### src/rtl/certuspro_nx_evn_pkg.sv
// Board-level constants and shared types for the CertusPro-NX evaluation board.
package certuspro_nx_evn_pkg;

  localparam int unsigned LED_COUNT = 8;
  localparam real CLK_12MHZ_FREQUENCY = 12.0e6;

  typedef logic [7:0] led_level_t;

  typedef enum logic {
    IDLE = 1'b0,
    FADE = 1'b1
  } led_fader_state_t;

endpackage

### src/rtl/led_pwm_channel.sv
// One LED channel: linear level ramp toward an on/off target plus PWM compare
// driving a registered active-low pin.
module led_pwm_channel
  import certuspro_nx_evn_pkg::*;
#(
  parameter int unsigned PWM_BITS = 8
) (
  input  logic                clk,
  input  logic                rst,
  input  logic                load,
  input  logic                tgt_on,
  input  logic                tick,
  input  logic [PWM_BITS-1:0] pwm_cnt,
  output logic                led_n,
  output logic                at_target_c
);

  localparam logic [PWM_BITS-1:0] FULL = '1;

  logic [PWM_BITS-1:0] level_q, level_d;
  logic [PWM_BITS-1:0] target_q, target_d;
  logic                led_n_q, led_n_d;
  logic                lit;

  // Reports the post-step compare so the FSM can leave FADE on the final tick.
  always_comb begin
    target_d = target_q;
    level_d  = level_q;
    if (load) begin
      target_d = tgt_on ? FULL : '0;
    end
    if (tick) begin
      if (level_q < target_q) begin
        level_d = level_q + PWM_BITS'(1);
      end else if (level_q > target_q) begin
        level_d = level_q - PWM_BITS'(1);
      end
    end
    at_target_c = (level_d == target_q);
    lit         = (pwm_cnt < level_q) || (level_q == FULL);
    led_n_d     = ~lit;
  end

  always_ff @(posedge clk or posedge rst) begin
    if (rst) begin
      level_q  <= '0;
      target_q <= '0;
      led_n_q  <= 1'b1;
    end else begin
      level_q  <= level_d;
      target_q <= target_d;
      led_n_q  <= led_n_d;
    end
  end

  assign led_n = led_n_q;

endmodule

### src/rtl/led_fader.sv
// LED output stage: accepts an on/off pattern, fades each channel linearly
// toward it and drives active-low PWM pins.
module led_fader
  import certuspro_nx_evn_pkg::*;
#(
  parameter int unsigned FADE_DIV = 11765,
  parameter int unsigned PWM_BITS = 8
) (
  input  logic                 clk_12mhz,
  input  logic                 rst,
  input  logic [LED_COUNT-1:0] pattern,
  input  logic                 pattern_valid,
  output logic                 pattern_ready,
  output logic                 busy,
  output logic [LED_COUNT-1:0] led
);

  localparam int unsigned DIV_W = (FADE_DIV > 1) ? $clog2(FADE_DIV) : 1;

  led_fader_state_t    state_q, state_d;
  logic                ready_q, busy_q;
  logic [DIV_W-1:0]    div_q, div_d;
  logic [PWM_BITS-1:0] pwm_cnt_q, pwm_cnt_d;
  logic                load, tick, all_at_target;
  logic [LED_COUNT-1:0] at_target_c;

  assign all_at_target = &at_target_c;

  // Divider only runs while fading and restarts from zero on every transfer.
  always_comb begin
    load      = (state_q == IDLE) && pattern_valid;
    tick      = (state_q == FADE) && (div_q == DIV_W'(FADE_DIV - 1));
    div_d     = '0;
    pwm_cnt_d = pwm_cnt_q + PWM_BITS'(1);
    state_d   = state_q;
    if (state_q == FADE && !tick) begin
      div_d = div_q + DIV_W'(1);
    end
    if (state_q == IDLE) begin
      if (pattern_valid) begin
        state_d = FADE;
      end
    end else if (tick && all_at_target) begin
      state_d = IDLE;
    end
  end

  always_ff @(posedge clk_12mhz or posedge rst) begin
    if (rst) begin
      state_q   <= IDLE;
      ready_q   <= 1'b1;
      busy_q    <= 1'b0;
      div_q     <= '0;
      pwm_cnt_q <= '0;
    end else begin
      state_q   <= state_d;
      ready_q   <= (state_d == IDLE);
      busy_q    <= (state_d == FADE);
      div_q     <= div_d;
      pwm_cnt_q <= pwm_cnt_d;
    end
  end

  assign pattern_ready = ready_q;
  assign busy          = busy_q;

  for (genvar i = 0; i < LED_COUNT; i++) begin : g_ch
    led_pwm_channel #(
      .PWM_BITS(PWM_BITS)
    ) u_ch (
      .clk        (clk_12mhz),
      .rst        (rst),
      .load       (load),
      .tgt_on     (pattern[i]),
      .tick       (tick),
      .pwm_cnt    (pwm_cnt_q),
      .led_n      (led[i]),
      .at_target_c(at_target_c[i])
    );
  end

endmodule
### config.mk
export PLATFORM = ihp-sg13g2
export DESIGN_NAME = led_fader
export DESIGN_NICKNAME = d
export VERILOG_FILES = /design/src/rtl/certuspro_nx_evn_pkg.sv /design/src/rtl/led_pwm_channel.sv /design/src/rtl/led_fader.sv
export SDC_FILE = /design/constraint.sdc
export NUM_CORES = 1
export LEC_CHECK = 0
export ABC_AREA = 0
export BUFFER_PORTS_ARGS = -buffer_cell sg13g2_buf_2
export CORE_ASPECT_RATIO = 0.7
export CORE_MARGIN = 20
export CORE_UTILIZATION = 45
export DETAILED_ROUTE_END_ITERATION = 6
export GPL_TIMING_DRIVEN = 1
export SYNTH_ARGS = -nofsm -noshare
export SYNTH_HDL_FRONTEND = slang
export SYNTH_HIERARCHICAL = 1
export SYNTH_SLANG_ARGS = --single-unit
### constraint.sdc
create_clock -name clk_12mhz -period 4.28 [get_ports clk_12mhz]
set_input_delay 0.214 -clock clk_12mhz [delete_from_list [all_inputs] [get_ports clk_12mhz]]
set_output_delay 0.214 -clock clk_12mhz [all_outputs]
set_load 0.01 [all_outputs]
After elaboration in Yosys (flattened, before gate mapping)
Index checks and enable logic that the tools add are counted.
Operators by class
  add/sub/neg operators: 18
  multiply operators: 0
  divide/modulo/power cells: 0
  magnitude comparators: 24
  equality and inequality tests: 17
  shift-type cells: 0
  multiplexer cells: 36
  bitwise logic cells: 10
  reduce and logical (&&, ||, !) cells: 14
Operators with widths (number)
  $mux 8: 32
  $lt 8x8->1: 16
  $add 8x1->8 const B: 9
  $eq 8x8->1: 8
  $eq 8x8->1 const B: 8
  $gt 8x8->1: 8
  $sub 8x1->8 const B: 8
  $add 14x1->14 const B: 1
  $eq 14x14->1 const B: 1
  $mux 14: 1
  $not 1->1: 10
  $logic_or 1x1->1: 8
  $reduce_and 8->1: 1
  $logic_and 1x1->1: 4
  $mux 1: 3
  $logic_not 1->1: 1
Word-level totals
  register bits after elaboration: 160
  bits in latches: 0
  RAM bits: 0
  memory bits (read-only): 0
  bits of input ports: 11
  output and inout port bits: 10
  word-level logic and storage cells: 147
  memories kept: 0

Longest topological paths before layout
  depth after elaboration: 10
  mapped depth: 14
  mapped depth without buffers: 12

Cells and area by module
The synthesis kept the hierarchy.
By module, submodules not included
  led_pwm_channel: instances 8, cells each 153, area each 1957.5 um^2, seq. area each 489.9 um^2
  led_fader: instances 1, cells each 100, area each 2008.5 um^2, seq. area each 1175.7 um^2

Least setup slack after synthesis
Ideal clock, no wire load.
  path kind: register -> register
  from: register div_q[5]
  to: register busy_q (netlist: busy)
  library setup time: 0.196 ns
  arrival time: 3.125 ns
  required time: 4.084 ns
  path slack: 0.959 ns
  stages on the path, launching flop included: 14
  buffers on the path: 1
  period minus slack after synthesis: 3.321 ns
  path through: dfrbpq_1 -> and4_1 -> buf_8 -> nand3_1 -> nor3_1 -> nor2b_1 -> nand4_1 -> a221oi_1 -> nand4_1 -> nor4_2 -> mux2_1 -> nand4_1 -> nor2_1 -> a22oi_1
On the way
  longest elaborated chain between the ends: 8
  elaborated cells between the ends (all ways): 22
  those cells by class: 9 x eq/ne; 10 x mux; 3 x reduce/logical
Ends and longest elaborated chain
  start: declaration: RTL line led_fader.sv:22  | logic [DIV_W-1:0] div_q, div_d;
  start signal: assignment: RTL line led_fader.sv:59  | div_q <= div_d;
  $eq 14x14->1: RTL line led_fader.sv:32  | tick = (state_q == FADE) && (div_q == DIV_W'(FADE_DIV - 1));
  $logic_and 1x1->1: RTL line led_fader.sv:32
  named net tick: RTL line led_fader.sv:24  | logic load, tick, all_at_target;
  $mux 8: RTL line led_pwm_channel.sv:32  | if (tick) begin
  $eq 8x8->1: RTL line led_pwm_channel.sv:39  | at_target_c = (level_d == target_q);
  named net at_target_c[5]: RTL line led_fader.sv:25  | logic [LED_COUNT-1:0] at_target_c;
  $reduce_and 8->1: RTL line led_fader.sv:27  | assign all_at_target = &at_target_c;
  $logic_and 1x1->1: RTL line led_fader.sv:43  | end else if (tick && all_at_target) begin
  $mux 1: RTL line led_fader.sv:43
  $mux 1: RTL line led_fader.sv:39  | if (state_q == IDLE) begin
  named net state_d: RTL line led_fader.sv:20  | led_fader_state_t state_q, state_d;
  end signal: assignment: RTL line led_fader.sv:58  | busy_q <= (state_d == FADE);
  end: declaration: RTL line led_fader.sv:21  | logic ready_q, busy_q;
The timed path passes the listed nets, and every way through them passes these cells.
A chain may end at the register's enable or synchronous reset.

Worst setup path in the final report
  from: register div_q[8]
  to: register busy_q (netlist: busy)
Same word-level chain as after synthesis.

==> run summary <==
=======================================================================================
Result of the run ........................................................ finished, violations left
Violated checks .......................................................... max-fanout violations
ANT cells ................................................................            0
Worst vdd ir .............................................................      1.56 mV
Headroom to the max-slew limit ...........................................        71.4%
Max Fclk .................................................................      303 MHz
Cell type group with the largest total delay on the critical path ........ simple AND/OR/NAND/NOR gates
Comb pwr share ...........................................................         3.2%
Portion of total power attributed to the clock network ...................        38.7%
Cells after synthesis ....................................................        1,324
Seq/Total Area, Yosys ....................................................        28.8%
Largest incremental delay on the critical path ...........................       600 ps
Via count of the first global-routing pass ...............................        9,935
Post-CTS setup-driven buffer insertion count .............................            0
Element type at the critical path end ....................................    flip-flop
Synth warnings ...........................................................           11
Core Region ..............................................................   0.0385 mm2
Tapcell count ............................................................            0
RSZ-0062 raised after global routing .....................................        false
Post-synthesis net count .................................................        1,335
Lkg Pwr ..................................................................      1320 nW
Launching element type of the critical path ..............................    flip-flop
DRC violation count after routing ........................................            0
Floorplan row count ......................................................           43
WL/cell ..................................................................      26.1 um
Global-route wire length before repair ...................................    59,800 um
Worst-Margin Slew ........................................................       716 ps
Initial core utilization .................................................        45.9%
Total buffers and inverters traversed by the critical path ...............            4
Max H-tree Level .........................................................            4
Count of TritonRoute iterations in the first routing pass ................            4
Remaining global-route overflow ..........................................            0
Layout Area Growth over Synthesis ........................................        4.91%
Total power density per cell area ........................................   121 mW/mm2
CP Class .................................................................   reg -> reg
Most used cell along the critical path ...................................        buf_1
Cells resized by post-CTS repair .........................................            0
Netlist area before placement ............................................   0.0177 mm2
Final estimated routing congestion in global placement ...................        0.473
Total number of clock tree sinks .........................................          104
Clock transition at path regs ............................................        30 ps
Max-fanout violation count ...............................................            1
Source-to-sink clock delay at the later pin of the worst-skew pair .......       310 ps
Internal cell power ......................................................      1.90 mW
Max-slew violations ......................................................            0
Cells along the critical path ............................................ and3_1 -> nand4_1 -> nor3_1 -> buf_1 -> buf_2 -> buf_1 -> buf_1 -> and3_2 -> a221oi_1 -> nor3_1 -> and4_1 -> mux2_1 -> nand4_1 -> nor2_1 -> a22oi_1
Routed Metal2 length .....................................................    16,600 um
Setup violators final ....................................................            0
Worst EP required ........................................................      4450 ps
Die H ....................................................................       206 um
Number of antenna violations at the first check in global routing ........            0
Class of the tightest hold or removal check ..............................    in -> reg
Fraction of layout instances using a drive strength above 1 ..............        7.45%
Critical path peak fanout ................................................            8
Top routing layer in use .................................................       Metal5
Critical Path AT .........................................................      3470 ps
Setup total negative slack ...............................................         0 ps
Maximum number of pins on one net before global-route repair .............           17
CTS tree .................................................................        built
Total GRT Usage ..........................................................        8.50%
Commonest cells after routing, fill and taps aside ....................... buf_1 (157), inv_1 (126), o21ai_1 (122)
Via total after detailed routing .........................................        9,881
Mean Syn Cell Area .......................................................     13.3 um2
Number of violations reported at the end of detailed-routing iteration 0 .          597
Worst-case clock buffer depth ............................................            2
Final min period .........................................................      3300 ps
Total net switching power ................................................       354 uW
Distinct cell type count after synthesis .................................           35
Number of ports placed on the die boundary ...............................           21
Number of buffers created by CTS .........................................           17
Number of port buffers ...................................................           20
Die ar. ..................................................................   0.0570 mm2
Switching part of the total power ........................................        15.7%
Post-detailed-route count of antenna-violating nets ......................            0
Cell with the biggest individual delay on the critical path ..............       nor3_1
Detail Route Metal3 WL ...................................................    19,000 um
Metal4 WL post-DR ........................................................      1360 um
Reg power frac ...........................................................        58.2%
Clock root buffer master .................................................        buf_8
Post-route fraction of the period consumed by the critical path ..........        77.0%
Most common cell after layout, fill and taps aside .......................        buf_1
Minimum setup slack after placement ......................................      1030 ps
Number of storage elements in the synthesis netlist ......................          104
Number of vias per cell after detailed routing ...........................         6.95
HPWL after detailed placement ............................................    28,900 um
Final Skew ...............................................................      10.4 ps
Die Wd ...................................................................       277 um
Net count, final .........................................................        1,427
Cts hold-fix bufs ........................................................            0
Max Cap Viol .............................................................            0
Final worst slack ........................................................       983 ps
Aggregate routed wire length .............................................    37,100 um
Total count of hold-check failures in the final report ...................            0
=======================================================================================
-- state kept, by name (all words and copies together) (netlist names) --
register and count:
busy 1, div_q 14, g_ch.u_ch/led_n 8, g_ch.u_ch/level_q 64
g_ch.u_ch/target_q 8, pattern_ready 1, pwm_cnt_q 8
-- power by group through the flow --
stage / Clock [mW] / Sequential (mW) / Combinational (mW)
2_1_floorplan: 0 / 1.32 / 0.0481
3_3_place_gp: 0 / 1.32 / 0.0702
3_5_place_dp: 0 / 1.32 / 0.0702
4_1_cts: 0.884 / 1.31 / 0.0705
5_1_grt: 0.919 / 1.31 / 0.0775
6_report: 0.871 / 1.31 / 0.0710
-- metal layers --
metal | GRT usage [%] | up-vias
Metal1 | - | 5021
Metal2 | 18.1 | 4558
Metal3 | 16.0 | 297
Metal4 | 0.122 | 5
Metal5 | 0 | -
-- metrics by stage --
| step | cell area, um2 | util (%) | hold WS (ps) | power (mW) | cells |
|---|---|---|---|---|---|
| detailed placement | 17700 | 46.1 | 311 | 1.39 | 1397 |
| floorplan | 17700 | - | 290 | 1.37 | 1324 |
| CTS | 18500 | 48.2 | 40.3 | 2.26 | 1422 |
| global route | 18500 | 48.2 | 21.5 | 2.31 | 1422 |
| global placement | 17700 | 46.1 | 317 | 1.39 | 1397 |
| finish | 18500 | 48.2 | 63.6 | 2.25 | 1422 |
-- synth_stat cells --
master    count  share of area, %
mux2_1       16               1.6
buf_1        25               1.0
buf_8        18               2.4
inv_1       118               3.6
a22oi_1      41               2.5
and3_1       33               2.4
nor4_1       16              0.99
nor2_1       71               2.9
nor4_2       24               3.0
and2_2        8              0.49
and2_1       66               3.4
or3_2         8              0.66
nand4_1      47               2.9
dfrbpq_1    104                29
xor2_1       20               1.6
a21o_1        8              0.58
and4_2        8              0.74
buf_4        16               1.3
xnor2_1       7              0.58
or3_1         9              0.65
nand3b_1      8              0.58
a221oi_1     56               4.6
nor3_1       41               2.1
and3_2        8              0.58
o21ai_1     122               6.3
or2_1        24               1.2
nand3_1      39               2.0
nand2_1      37               1.5
or4_1        32               2.6
nor2_2       10              0.62
nand2b_1     88               4.5
nor2b_1      40               2.1
buf_2        48               2.5
and4_1       35               2.9
a21oi_1      73               3.7
-- layout make-up --
type	instances	area, um2
repair buffers	180	1350
clock inverters	8	43.5
clock buffers	17	749
multi-input cells	995	10700
fillers	2309	19900
flip-flops and latches	104	5090
inverters	118	642
-- worst paths after layout --
kind / startpoint / end / slack (ps) / cells after the start
setup / recovery: div_q[8]$_DFF_PP0_ / busy$_DFF_PP0_ / 980 / 15
hold / removal: pattern[0] / g_ch[0].u_ch/target_q[6]$_DFFE_PP0P_ / 60 / 3
hold reg to reg: div_q[13]$_DFF_PP0_ / div_q[13]$_DFF_PP0_ / 320 / 2
max in group asynchronous: rst / div_q[4]$_DFF_PP0_ / 3500 / 4
setup reg to reg: div_q[8]$_DFF_PP0_ / busy$_DFF_PP0_ / 980 / 15
min in group asynchronous: rst / pwm_cnt_q[7]$_DFF_PP0_ / 200 / 2
-- kinds of logic (layout without fill, tap and decap cells) --
| logic type | Yosys count | in the layout | share of synthesized area (%) |
|---|---|---|---|
| buffers and inverters | 225 | 323 | 10.8 |
| DFF | 104 | 104 | 28.8 |
| muxes | 16 | 16 | 1.64 |
| xor gates and xnor gates | 27 | 27 | 2.22 |
| and+or+nand+nor | 652 | 652 | 38.8 |
| AOI/OAI and AO/OA | 300 | 300 | 17.7 |
-- tightest hold or removal path: stages --
cell     delay, ps
buf_2           60
nand2_1         30
o21ai_1         40
Note: power is estimated with default switching activity, not from simulation.
